--- src/rtl/mdu_pkg.sv ---
// Shared definitions for the MIPS32 multiply/divide unit.
//   - Op encodings presented on the Op port of muldiv_unit.
//   - FSM state encoding used by muldiv_unit.
//   - Small decode helpers for the op field.
package mdu_pkg;

    localparam logic [2:0] MDU_MULT  = 3'd0;
    localparam logic [2:0] MDU_MULTU = 3'd1;
    localparam logic [2:0] MDU_DIV   = 3'd2;
    localparam logic [2:0] MDU_DIVU  = 3'd3;
    localparam logic [2:0] MDU_MTHI  = 3'd4;
    localparam logic [2:0] MDU_MTLO  = 3'd5;

    typedef enum logic [1:0] {
        IDLE = 2'd0,
        CALC = 2'd1,
        SIGN = 2'd2
    } mdu_state_e;

    // Ops 0-3 are the iterative arithmetic ops.
    function automatic logic mdu_is_arith(input logic [2:0] op);
        return (op[2] == 1'b0);
    endfunction

    function automatic logic mdu_is_signed(input logic [2:0] op);
        return (op == MDU_MULT) || (op == MDU_DIV);
    endfunction

    function automatic logic mdu_is_div(input logic [2:0] op);
        return (op == MDU_DIV) || (op == MDU_DIVU);
    endfunction

endpackage

--- src/rtl/mdu_step.sv ---
// One radix-2 iteration of the multiply/divide datapath (purely combinational).
//   div_i  : 0 = multiply add-shift, 1 = restoring divide trial-subtract/shift
//   hi_i   : multiply: upper product half; divide: partial remainder
//   lo_i   : multiply: multiplier / lower product half; divide: dividend / quotient
//   opb_i  : multiply: multiplicand; divide: divisor (unsigned magnitudes)
//   hi_o   : next upper half / remainder
//   lo_o   : next lower half / quotient
module mdu_step #(
    parameter int unsigned WIDTH = 32
) (
    input  logic             div_i,
    input  logic [WIDTH-1:0] hi_i,
    input  logic [WIDTH-1:0] lo_i,
    input  logic [WIDTH-1:0] opb_i,
    output logic [WIDTH-1:0] hi_o,
    output logic [WIDTH-1:0] lo_o
);

    logic [WIDTH-1:0] addend;
    logic [WIDTH:0]   sum;
    logic [WIDTH:0]   shifted;
    logic [WIDTH-1:0] diff;
    logic             borrow;

    always_comb begin
        // Multiply: add multiplicand when the multiplier LSB is set, then shift
        // the whole {hi, lo} pair right, keeping the carry.
        addend  = lo_i[0] ? opb_i : '0;
        sum     = {1'b0, hi_i} + {1'b0, addend};

        // Divide: shift the next dividend bit into the remainder and trial-subtract.
        // The partial remainder stays below the divisor, so the low WIDTH bits of
        // the modular difference are exact whenever there is no borrow.
        shifted = {hi_i, lo_i[WIDTH-1]};
        borrow  = (shifted < {1'b0, opb_i});
        diff    = shifted[WIDTH-1:0] - opb_i;

        if (div_i) begin
            hi_o = borrow ? shifted[WIDTH-1:0] : diff;
            lo_o = {lo_i[WIDTH-2:0], ~borrow};
        end else begin
            hi_o = sum[WIDTH:1];
            lo_o = {sum[0], lo_i[WIDTH-1:1]};
        end
    end

endmodule

--- src/rtl/muldiv_unit.sv ---
// Iterative multiply/divide unit with architectural HI/LO registers (MIPS32 EX stage).
//   clk, rst      : clock (rising edge), asynchronous active-low reset
//   Start, Op     : launch MULT/MULTU/DIV/DIVU/MTHI/MTLO with operands Rs, Rt
//   Cancel        : abort an in-flight op on pipeline flush
//   Busy          : arithmetic op in flight
//   Done          : one-cycle pulse when an arithmetic op has written HI/LO
//   DivByZero     : qualifies Done; the divisor was zero
//   HI, LO        : architectural result registers
// Optional build macro MULDIV_EARLY_OUT_EN: zero operands skip the iteration.
module muldiv_unit
    import mdu_pkg::*;
#(
    parameter int unsigned WIDTH  = 32,
    parameter int unsigned UNROLL = 1
) (
    input  logic             clk,
    input  logic             rst,
    input  logic             Start,
    input  logic [2:0]       Op,
    input  logic [WIDTH-1:0] Rs,
    input  logic [WIDTH-1:0] Rt,
    input  logic             Cancel,
    output logic             Busy,
    output logic             Done,
    output logic             DivByZero,
    output logic [WIDTH-1:0] HI,
    output logic [WIDTH-1:0] LO
);

    localparam int unsigned N  = WIDTH / UNROLL;
    localparam int unsigned CW = $clog2(N);

    mdu_state_e       state_q, state_d;
    logic [CW-1:0]    cnt_q, cnt_d;
    logic [WIDTH-1:0] hi_q, hi_d, lo_q, lo_d;
    logic [WIDTH-1:0] acc_hi_q, acc_hi_d, acc_lo_q, acc_lo_d;
    logic [WIDTH-1:0] opb_q, opb_d, rs_q, rs_d;
    logic             div_q, div_d, neg_q, neg_d, neg_rem_q, neg_rem_d;
    logic             dbz_q, dbz_d, done_q, done_d, dbz_out_q, dbz_out_d;

    // Launch decode
    logic             sgn, op_div, early;
    logic [WIDTH-1:0] mag_a, mag_b;

    always_comb begin
        sgn    = mdu_is_signed(Op);
        op_div = mdu_is_div(Op);
        mag_a  = (sgn && Rs[WIDTH-1]) ? -Rs : Rs;
        mag_b  = (sgn && Rt[WIDTH-1]) ? -Rt : Rt;
`ifdef MULDIV_EARLY_OUT_EN
        early  = op_div ? ((Rs == '0) && (Rt != '0)) : ((Rs == '0) || (Rt == '0));
`else
        early  = 1'b0;
`endif
    end

    // Step chain. The first group of steps runs on the launch edge straight from
    // the operand magnitudes, so CALC only needs N-1 cycles and SIGN fits inside
    // the N busy cycles.
    logic             chain_div;
    logic [WIDTH-1:0] chain_opb, chain_hi, chain_lo;
    logic [WIDTH-1:0] hi_c [UNROLL+1];
    logic [WIDTH-1:0] lo_c [UNROLL+1];

    always_comb begin
        if (state_q == IDLE) begin
            chain_div = op_div;
            chain_opb = mag_b;
            chain_hi  = '0;
            chain_lo  = mag_a;
        end else begin
            chain_div = div_q;
            chain_opb = opb_q;
            chain_hi  = acc_hi_q;
            chain_lo  = acc_lo_q;
        end
    end

    assign hi_c[0] = chain_hi;
    assign lo_c[0] = chain_lo;

    for (genvar g = 0; g < UNROLL; g++) begin : g_step
        mdu_step #(
            .WIDTH (WIDTH)
        ) u_step (
            .div_i (chain_div),
            .hi_i  (hi_c[g]),
            .lo_i  (lo_c[g]),
            .opb_i (chain_opb),
            .hi_o  (hi_c[g+1]),
            .lo_o  (lo_c[g+1])
        );
    end

    // Sign correction of the unsigned result
    logic [2*WIDTH-1:0] prod, prod_fix;
    logic [WIDTH-1:0]   hi_fix, lo_fix;

    always_comb begin
        prod     = {acc_hi_q, acc_lo_q};
        prod_fix = neg_q ? -prod : prod;
        if (!div_q) begin
            hi_fix = prod_fix[2*WIDTH-1:WIDTH];
            lo_fix = prod_fix[WIDTH-1:0];
        end else if (dbz_q) begin
            hi_fix = rs_q;
            lo_fix = '1;
        end else begin
            // Most-negative / -1 falls out naturally: negating 2^(WIDTH-1) wraps.
            hi_fix = neg_rem_q ? -acc_hi_q : acc_hi_q;
            lo_fix = neg_q ? -acc_lo_q : acc_lo_q;
        end
    end

    always_comb begin
        state_d   = state_q;
        cnt_d     = cnt_q;
        hi_d      = hi_q;
        lo_d      = lo_q;
        acc_hi_d  = acc_hi_q;
        acc_lo_d  = acc_lo_q;
        opb_d     = opb_q;
        rs_d      = rs_q;
        div_d     = div_q;
        neg_d     = neg_q;
        neg_rem_d = neg_rem_q;
        dbz_d     = dbz_q;
        done_d    = 1'b0;
        dbz_out_d = 1'b0;

        unique case (state_q)
            IDLE: begin
                // Cancel beats a same-cycle Start.
                if (Start && !Cancel) begin
                    if (mdu_is_arith(Op)) begin
                        acc_hi_d  = hi_c[UNROLL];
                        acc_lo_d  = lo_c[UNROLL];
                        opb_d     = mag_b;
                        rs_d      = Rs;
                        div_d     = op_div;
                        neg_d     = sgn && (Rs[WIDTH-1] ^ Rt[WIDTH-1]);
                        neg_rem_d = sgn && Rs[WIDTH-1];
                        dbz_d     = op_div && (Rt == '0);
                        cnt_d     = CW'(1);
                        state_d   = CALC;
                        if (early) begin
                            acc_hi_d = '0;
                            acc_lo_d = '0;
                            state_d  = SIGN;
                        end
                    end else if (Op == MDU_MTHI) begin
                        hi_d = Rs;
                    end else if (Op == MDU_MTLO) begin
                        lo_d = Rs;
                    end
                end
            end
            CALC: begin
                if (Cancel) begin
                    state_d = IDLE;
                end else begin
                    acc_hi_d = hi_c[UNROLL];
                    acc_lo_d = lo_c[UNROLL];
                    if (cnt_q == CW'(N - 1)) begin
                        state_d = SIGN;
                    end else begin
                        cnt_d = cnt_q + CW'(1);
                    end
                end
            end
            SIGN: begin
                state_d = IDLE;
                if (!Cancel) begin
                    hi_d      = hi_fix;
                    lo_d      = lo_fix;
                    done_d    = 1'b1;
                    dbz_out_d = dbz_q;
                end
            end
            default: state_d = IDLE;
        endcase
    end

    always_ff @(posedge clk or negedge rst) begin
        if (!rst) begin
            state_q   <= IDLE;
            cnt_q     <= '0;
            hi_q      <= '0;
            lo_q      <= '0;
            acc_hi_q  <= '0;
            acc_lo_q  <= '0;
            opb_q     <= '0;
            rs_q      <= '0;
            div_q     <= 1'b0;
            neg_q     <= 1'b0;
            neg_rem_q <= 1'b0;
            dbz_q     <= 1'b0;
            done_q    <= 1'b0;
            dbz_out_q <= 1'b0;
        end else begin
            state_q   <= state_d;
            cnt_q     <= cnt_d;
            hi_q      <= hi_d;
            lo_q      <= lo_d;
            acc_hi_q  <= acc_hi_d;
            acc_lo_q  <= acc_lo_d;
            opb_q     <= opb_d;
            rs_q      <= rs_d;
            div_q     <= div_d;
            neg_q     <= neg_d;
            neg_rem_q <= neg_rem_d;
            dbz_q     <= dbz_d;
            done_q    <= done_d;
            dbz_out_q <= dbz_out_d;
        end
    end

    assign Busy      = (state_q != IDLE);
    assign Done      = done_q;
    assign DivByZero = dbz_out_q;
    assign HI        = hi_q;
    assign LO        = lo_q;

endmodule

--- config.mk ---
export PLATFORM = ihp-sg13g2
export DESIGN_NAME = muldiv_unit
export DESIGN_NICKNAME = d
export VERILOG_FILES = /design/src/rtl/mdu_pkg.sv /design/src/rtl/mdu_step.sv /design/src/rtl/muldiv_unit.sv
export SDC_FILE = /design/constraint.sdc
export NUM_CORES = 1
export LEC_CHECK = 0
export BUFFER_PORTS_ARGS = -buffer_cell sg13g2_buf_2
export CAP_MARGIN = 40
export CORE_MARGIN = 30
export CORE_UTILIZATION = 50
export DETAILED_ROUTE_END_ITERATION = 10
export GPL_TIMING_DRIVEN = 1
export HOLD_SLACK_MARGIN = 0.08
export PLACE_DENSITY = 0.78
export SLEW_MARGIN = 10
export SYNTH_ARGS = -nofsm -noshare
export SYNTH_HDL_FRONTEND = slang
export SYNTH_SLANG_ARGS = --single-unit
--- constraint.sdc ---
create_clock -name clk -period 4.2 [get_ports clk]
set_clock_uncertainty 0.1 [all_clocks]
set_input_delay 1.05 -clock clk [delete_from_list [all_inputs] [get_ports clk]]
set_output_delay 1.05 -clock clk [all_outputs]
set_load 0.05 [all_outputs]
==> results.py, run 1 <==
metrics = {
    "clock_tree": {
        "cts_buffers": 31,
        "cts_root_buf": "buf_8",
        "clk_latency_ps": 340,
        "clk_pin_slew_ps": 30,
        "cts_tree": "built",
        "cts_setup_buffers": 0,
        "cts_sinks": 205,
        "cts_hold_buf": 0,
        "ctsHtreeMaxLevel": 2,
        "cts_resized": 0,
        "cts_buffer_depth": 3,
    },
    "placement": {
        "place_congestion": 0.5423,
        "dp_hpwl_um": 80640,
        "io_buffers": 137,
        "dp_cells": 2837,
        "place_area_sq_mm": 0.03501,
    },
    "setup_path": {
        "worstPathMaxFanout": 7,
        "cp.arrival_ps": 4040,
        "crit_required_ps": 4290,
        "critPathKind": "in -> reg",
        "worst_setup_path_end_kind": "flip-flop",
        "cp-start-kind": "input port",
        "rr_endpoint": "HI[12]",
        "r2r_start": "acc_lo_q[0]",
        "rr_worst_depth": 15,
        "regToRegSetupSlack_ps": 530,
    },
    "logic_synthesis": {
        "yosysTopAreaCell": "dfrbpq_1",
        "synth_cells": 2747,
        "yosys_warnings": 1,
        "netlist.area_leader.share_pct": 28.90,
        "syn_area_sq_mm": 0.03476,
        "avgSynthCellArea_sq_um": 12.65,
        "synth.net_count": 2818,
        "yosysUniqueCellTypes": 41,
        "ys.flop_type": "dfrbpq_1",
        "synth_seq_cells": 205,
        "synth.yosys.seq_area_share_pct": 28.90,
        "yosys-top-cells-area": "dfrbpq_1 (29%), o21ai_1 (8.7%), nand2_1 (6.5%)",
    },
    "cells_and_area": {
        "syn2layout_area_growth_pct": 4.792,
        "fin_area_sq_mm": 0.03642,
        "fin_cells": 2871,
        "layout_common_cells": "o21ai_1 (332), nand2_1 (313), buf_1 (306), a21oi_1 (239), dfrbpq_1 (205)",
        "fin_nets": 2941,
        "multiInputGateArea_sq_mm": 0.02078,
        "seq_area_sq_mm": 0.01004,
        "final_common_cell": "o21ai_1",
        "diodes": 0,
        "drive_gt1_share_pct": 7.872,
        "n_fill_cell": 4014,
    },
    "floorplan": {
        "placementRows": 69,
        "core_area_sq_mm": 0.06861,
        "dieHeight_um": 323.7,
        "num_tap_cells": 0,
        "ioPinCount": 138,
        "die_area_sq_mm": 0.1048,
        "initial_core_util_pct": 50.66,
        "die_w_um": 323.7,
    },
    "global_route": {
        "grt_util_metal4_pct": 1.873,
        "grt_pass1_wl_um": 143700,
        "antenna_found_initial": 0,
        "overflow": 0,
        "use_metal3_pct": 18.18,
        "grt_max_degree": 9,
        "top_usage_layer": "Metal2",
        "gr-usage-all-layers_pct": 11.82,
        "grt_pass1_vias": 19560,
        "grtUsagemetal2_pct": 28.34,
    },
    "drt": {
        "wl_um": 97640,
        "viasPerCell": 7.469,
        "wire_per_inst_um": 34.01,
        "drtIter0Drc": 2160,
        "route.detailed.drc": 0,
        "wl_metal3_um": 41810,
        "wl_metal4_um": 12530,
        "wl_metal2_um": 42680,
        "dr_total_vias": 21440,
        "drtAntennaViolNets": 0,
        "firstDrtPassIters": 6,
    },
    "power": {
        "p_leak_uw": 2.183,
        "total_power_uw": 8075,
        "power.density_mw_per_mm2": 221.7,
        "ir_worst_vdd_mv": 5.385,
    },
    "hold_path": {
        "whs_path_depth": 2,
        "hold_path_class": "reg -> reg",
        "min_from": "HI[5]",
        "whs_endpoint": "HI[5]",
    },
    "sta": {
        "setup_violations": 0,
        "fin_crit_sh_pct": 93.97,
        "max_freq_mhz": 253.4,
        "drv_slew": 0,
        "period_needed_ps": 3947,
        "drv_fanout": 0,
        "whs_ps": 184.4,
        "hold_violations": 0,
        "rsz0062_at_grt": "no",
        "tns_ps": 0,
        "max_slew_margin_pct": 72.69,
        "worst_pin_slew_ps": 684.7,
    },
    "flow_run": {
        "cap_viol_max_count": 0,
    },
    "outcome": {
        "status": "finished, final reports clean",
    },
}
-- sequential cells by signal (all words and copies together) (netlist names), 2 cells and up --
| signal | flops |
|---|---|
| HI | 32 |
| LO | 32 |
| acc_hi_q | 32 |
| acc_lo_q | 32 |
| opb_q | 32 |
| rs_q | 32 |
| cnt_q | 5 |
| state_q | 2 |
-- metrics by stage --
| step | setup WS, ps | util, % |
|---|---|---|
| 2_1_floorplan | 546.3 | - |
| 3_3_place_gp | 77.81 | 51.03 |
| 3_5_place_dp | -68.73 | 51.03 |
| 4_1_cts | 301.8 | 53.09 |
| 5_1_grt | 43.90 | 53.09 |
| 6_report | 253.4 | 53.09 |
-- worst max-delay path, stage by stage --
cell and delay, ps:
buf_2 100, nor4_2 350, nand3b_1 210, mux2_1 180, o21ai_1 160, a221oi_1 130, a221oi_1 190, a221oi_1 180
o21ai_1 230, a221oi_1 200, a221oi_1 350, a21oi_2 110, nor3_2 120, o21ai_1 170, a221oi_1 190, nor2b_1 120
-- power by group --
| part | internal [uW] | switching [uW] | total [uW] |
|---|---|---|---|
| logic | 939 | 1780 | 2720 |
| clock network | 1070 | 615 | 1680 |
| registers | 3310 | 364 | 3670 |
| total | 5320 | 2760 | 8080 |
-- worst max-delay path by stage --
stage	slack (ps)	start	cells after the start	end
after floorplan	550	Rt[1]	21	acc_hi_q[29]
after global placement	80	Rt[1]	18	acc_hi_q[18]
after detailed placement	-70	Rt[1]	18	acc_hi_q[21]
after CTS	300	Rt[1]	18	acc_hi_q[21]
after global routing	40	Rt[1]	16	acc_hi_q[29]
final	250	Rt[1]	16	acc_hi_q[29]
-- layer usage --
metal   share of wire, %  vias to the layer above
Metal1                 -                     9784
Metal2                44                     9896
Metal3                43                     1710
Metal4                13                       53
Metal5              0.64                        -
-- synth_stat cells, types with 16 or more instances --
cell      instances
mux2_1           28
nand2b_1         73
inv_1           108
and2_1           70
buf_2            74
a21o_1           67
a22oi_1          56
buf_4            38
dfrbpq_1        205
nor2b_1          32
nor3_1           88
nand2_1         313
o21ai_1         332
xor2_1           62
nor4_1           19
nand3_1          75
buf_1           240
a21oi_1         239
and3_1           21
a221oi_1        103
nor2_1          180
nand4_1          36
nand3b_1         16
xnor2_1         135
or3_1            19
or2_1            41
-- logic make-up (layout without fill, tap and decap cells) --
| group | Yosys count | after routing | synth area share, % |
|---|---|---|---|
| simple gates | 1038 | 1038 | 26.36 |
| compound gates | 802 | 802 | 23.61 |
| buf+inv | 475 | 599 | 11.33 |
| flops | 205 | 205 | 28.90 |
| xor+xnor | 197 | 197 | 8.228 |
| mux | 30 | 30 | 1.577 |
-- final cells by class --
cell class | instances | share of cell area [%]
timing repair buffer | 456 | 9.863
multi-input combinational | 2067 | 57.04
sequential | 205 | 27.57
inverter | 109 | 1.644
clock buffer | 34 | 3.876
Power figures use the tool's default switching activity.
==> run 2, diff against run 1 <==
CTS_BUF_LIST = sg13g2_buf_8   (was unset)
==> results.py, run 2 (synthesis gave the netlist of run 1 again) <==
metrics = {
    "setup_path": {
        "crit_required_ps": 4280,
        "cp-start-kind": "input port",
        "critPathKind": "in -> reg",
        "critical_path.slowest_cell": "nor4_2",
        "r2r_start": "acc_lo_q[0]",
        "cp_common_cell": "a221oi_1",
        "worstPathCellList": "buf_2 > nor4_2 > nand3b_1 > a221oi_1 > a21oi_2 > nor4_2 > nand3b_1 > a21o_1 > a221oi_1 > a21o_2 > nand4_1 > a221oi_1 > buf_2 > buf_4 > nand2_1 > xnor2_1 > a22oi_1 > a21oi_1",
        "cp_slowest_stage_delay_ps": 370,
        "worst_setup_path_end_kind": "flip-flop",
        "rr_endpoint": "HI[12]",
        "cp.arrival_ps": 4100,
        "rr_worst_depth": 15,
        "worstPathMaxFanout": 8,
        "regToRegSetupSlack_ps": 500,
    },
    "power": {
        "ir_worst_vdd_mv": 10.23,
        "power.density_mw_per_mm2": 209.8,
        "p_leak_uw": 2.198,
    },
    "placement": {
        "place_worst_setup_slack_ps": -68.73,
        "place_congestion": 0.5423,
        "dp_hpwl_um": 80640,
        "io_buffers": 137,
    },
    "cells_and_area": {
        "diodes": 0,
        "post-route-util_pct": 52.18,
        "drive_gt1_share_pct": 7.869,
        "n_fill_cell": 4077,
        "layout_common_cells": "o21ai_1 (332), nand2_1 (313), buf_1 (306), a21oi_1 (239), dfrbpq_1 (205)",
        "syn2layout_area_growth_pct": 3.007,
        "multiInputGateArea_sq_mm": 0.02078,
        "final_common_cell": "o21ai_1",
        "seq_area_sq_mm": 0.01004,
        "fin_nets": 2941,
    },
    "drt": {
        "firstDrtPassIters": 7,
        "route.detailed.drc": 0,
        "drtAntennaViolNets": 0,
        "drtIter0Drc": 2221,
        "viasPerCell": 7.440,
        "wl_um": 97610,
        "wire_per_inst_um": 33.99,
        "dr_total_vias": 21370,
    },
    "sta": {
        "setup_ws_ps": 178.2,
        "setup_violations": 0,
        "drv_slew": 0,
        "max_slew_margin_pct": 73.54,
        "hold_violations": 0,
        "worst_pin_slew_ps": 663.6,
        "drv_fanout": 0,
        "fin_crit_sh_pct": 95.76,
        "rsz0062_at_grt": "no",
        "max_freq_mhz": 248.6,
        "period_needed_ps": 4022,
        "whs_ps": 186.9,
        "tns_ps": 0,
    },
    "hold_path": {
        "hold_path_class": "reg -> reg",
        "whs_path_depth": 2,
        "whs_endpoint": "HI[5]",
        "min_from": "HI[5]",
    },
    "floorplan": {
        "die_area_sq_mm": 0.1048,
        "num_tap_cells": 0,
        "initial_core_util_pct": 50.66,
        "die_w_um": 323.7,
        "dieHeight_um": 323.7,
        "placementRows": 69,
        "core_area_sq_mm": 0.06861,
        "ioPinCount": 138,
    },
    "global_route": {
        "gr-usage-all-layers_pct": 11.75,
        "grt_pass1_vias": 19540,
        "grt_max_degree": 9,
        "overflow": 0,
        "antenna_found_initial": 0,
        "grt_pass1_wl_um": 143200,
    },
    "clock_tree": {
        "cts_setup_buffers": 0,
        "cts_buffers": 31,
        "cts_root_buf": "buf_8",
        "cts_hold_buf": 0,
        "cts_buffer_depth": 3,
        "cts_tree": "built",
        "clk_pin_slew_ps": 40,
        "clk_latency_ps": 300,
        "ctsHtreeMaxLevel": 2,
        "cts_resized": 0,
        "cts_sinks": 205,
    },
    "outcome": {
        "status": "finished, final reports clean",
    },
    "flow_run": {
        "cap_viol_max_count": 0,
    },
}
[run 2: report_power, final]
part           internal, uW  switching (uW)  total (uW)
Combinational           940            1790        2730
Clock                   581             535        1120
Sequential             3300             365        3670
[run 2: metal layers]
layer   global-route usage (%)  vias to the layer above  wire length, um
Metal1                       -                     9785                -
Metal5                 0.07567                        -              600
Metal2                   28.11                     9905            43050
Metal3                   18.08                     1619            41940
Metal4                   1.930                       59            12020
[run 2: cell type report]
cell class	count	share of cell area, %
timing repair buffer	456	10.03
inverter	109	1.672
multi-input combinational	2067	58.03
clock buffer	33	2.174
sequential	205	28.05
clock inverter	2	0.03548
[run 2: worst max path at each step]
stage / start / to / slack, ps
2_1_floorplan: Rt[1] / acc_hi_q[29] / 550
3_5_place_dp: Rt[1] / acc_hi_q[21] / -70
4_1_cts: Rt[1] / acc_hi_q[21] / 270
6_report: Rt[1] / acc_hi_q[21] / 180
3_3_place_gp: Rt[1] / acc_hi_q[18] / 80
5_1_grt: Rt[1] / acc_hi_q[29] / 3
[run 2: critical path, delay by kind of cell]
kind	cells	cell delay [ps]
compound gates	8	1390
xor+xnor	1	110
buf+inv	3	440
simple gates	6	1130
[run 2: through the flow]
step	std cells	area, sq um	total power, uW
global placement	2837	35010	6258
CTS	2872	35800	7433
floorplan	2747	34760	5545
finish	2872	35800	7512
global route	2872	35800	7810
detailed placement	2837	35010	6334
==> run 3, diff against run 2 <==
BUFFER_PORTS_ARGS = -buffer_cell sg13g2_buf_4   (was -buffer_cell sg13g2_buf_2)
GPL_TIMING_DRIVEN = 0   (was 1)
==> results.py, run 3 (synthesis gave the netlist of run 1 again) <==
metrics = {
    "power": {
        "power.density_mw_per_mm2": 204.9,
        "ir_worst_vdd_mv": 5.662,
        "p_leak_uw": 2.024,
    },
    "floorplan": {
        "dieHeight_um": 323.7,
        "die_area_sq_mm": 0.1048,
        "initial_core_util_pct": 50.66,
        "placementRows": 69,
        "num_tap_cells": 0,
        "ioPinCount": 138,
        "die_w_um": 323.7,
        "core_area_sq_mm": 0.06861,
    },
    "sta": {
        "period_needed_ps": 4123,
        "setup_violations": 0,
        "drv_slew": 0,
        "fin_crit_sh_pct": 98.16,
        "max_freq_mhz": 242.6,
        "setup_ws_ps": 77.29,
        "hold_violations": 0,
        "worst_pin_slew_ps": 729.5,
        "drv_fanout": 0,
        "whs_ps": 188.5,
        "max_slew_margin_pct": 70.91,
    },
    "placement": {
        "place_worst_setup_slack_ps": -2777,
        "place_area_sq_mm": 0.03775,
        "dp_hpwl_um": 102900,
        "io_buffers": 95,
        "place_congestion": 0.5995,
    },
    "cells_and_area": {
        "diodes": 0,
        "final_common_cell": "buf_1",
        "drive_gt1_share_pct": 11.71,
        "syn2layout_area_growth_pct": 14.76,
        "layout_common_cells": "buf_1 (446), o21ai_1 (332), nand2_1 (312), a21oi_1 (235), dfrbpq_1 (205)",
        "seq_area_sq_mm": 0.01004,
        "multiInputGateArea_sq_mm": 0.02084,
        "fin_area_sq_mm": 0.03989,
        "fin_nets": 3208,
        "n_fill_cell": 3829,
    },
    "global_route": {
        "gr-usage-all-layers_pct": 15.01,
        "grt_pass1_wl_um": 174700,
        "overflow": 0,
        "grt_max_degree": 9,
        "grt_pass1_vias": 21510,
        "antenna_found_initial": 0,
    },
    "clock_tree": {
        "cts_buffers": 32,
        "clk_pin_slew_ps": 30,
        "cts_tree": "built",
        "cts_sinks": 205,
        "clk_latency_ps": 300,
        "cts_hold_buf": 0,
        "cts_root_buf": "buf_8",
        "ctsHtreeMaxLevel": 2,
        "cts_buffer_depth": 3,
    },
    "drt": {
        "route.detailed.drc": 0,
        "dr_total_vias": 23700,
        "wl_um": 124900,
        "wire_per_inst_um": 39.74,
        "drtAntennaViolNets": 0,
        "viasPerCell": 7.543,
        "drtIter0Drc": 2809,
        "firstDrtPassIters": 7,
    },
    "flow_run": {
        "cap_viol_max_count": 0,
    },
    "setup_path": {
        "worstPathMaxFanout": 8,
        "cp.arrival_ps": 4180,
        "cp-start-kind": "input port",
        "critPathKind": "in -> reg",
        "crit_required_ps": 4260,
        "worst_setup_path_end_kind": "flip-flop",
    },
    "hold_path": {
        "hold_path_class": "reg -> reg",
    },
    "outcome": {
        "status": "finished, final reports clean",
    },
}
run 3: worst paths after layout:
check | start | endpoint | slack (ps) | cells past startpoint
max in group asynchronous | rst | HI[27] | 1800 | 7
min in group asynchronous | rst | opb_q[25] | 1370 | 3
setup reg to reg | state_q[0] | opb_q[31] | 100 | 29
setup / recovery | Rt[0] | acc_hi_q[18] | 80 | 23
hold reg to reg | rs_q[24] | rs_q[24] | 190 | 2
hold / removal | rs_q[24] | rs_q[24] | 190 | 2
run 3: repair_timing:
action | CTS | global route
setup buffers | 18 | 26
endpoints found under the setup margin | 205 | 119
gates resized for setup | 103 | 54
pin swaps | 3 | 25
run 3: report_power, final:
part	switching, uW	total (uW)	internal, uW
Combinational	2260	3500	1240
Sequential	186	3490	3300
Clock	569	1190	617
Total	3010	8170	5160
run 3: metal layers:
metal	wire length, um	GRT usage, %	share of wire (%)
Metal5	3424	1.135	2.7
Metal2	48060	32.96	38
Metal3	52510	23.07	42
Metal4	20880	4.150	17
run 3: critical path, cell delays in order:
cell and delay (ps):
buf_8 70, buf_8 90, or4_1 270, nor4_2 240, mux2_2 180, a22oi_1 110, nor4_2 140, nand3b_1 180
buf_1 120, a21o_1 130, a221oi_1 230, buf_2 140, a21o_2 110, buf_8 80, nand4_1 120, a221oi_1 160
buf_4 160, buf_16 80, buf_4 120, nand2_1 80, xnor2_1 110, a22oi_1 120, a21oi_1 100
run 3: final cells by class:
class,count,share of cell area [%]
Clock inverter,4,0.05914
Buffer,362,8.898
Timing Repair Buffer,360,10.03
Multi-Input combinational cell,2067,52.26
Sequential cell,205,25.18
Clock buffer,35,2.070
Inverter,109,1.510
run 3: through the flow:
| stage | power, uW | setup TNS, ps | instances | util (%) |
|---|---|---|---|---|
| 3_5_place_dp | 6780 | -296120 | 3064 | 55.02 |
| 5_1_grt | 8416 | -148.7 | 3142 | 58.14 |
| 2_1_floorplan | 5545 | 0 | 2747 | - |
| 4_1_cts | 7974 | 0 | 3120 | 57.23 |
| 6_report | 8174 | 0 | 3142 | 58.14 |
| 3_3_place_gp | 6538 | -965.9 | 2842 | 52.67 |
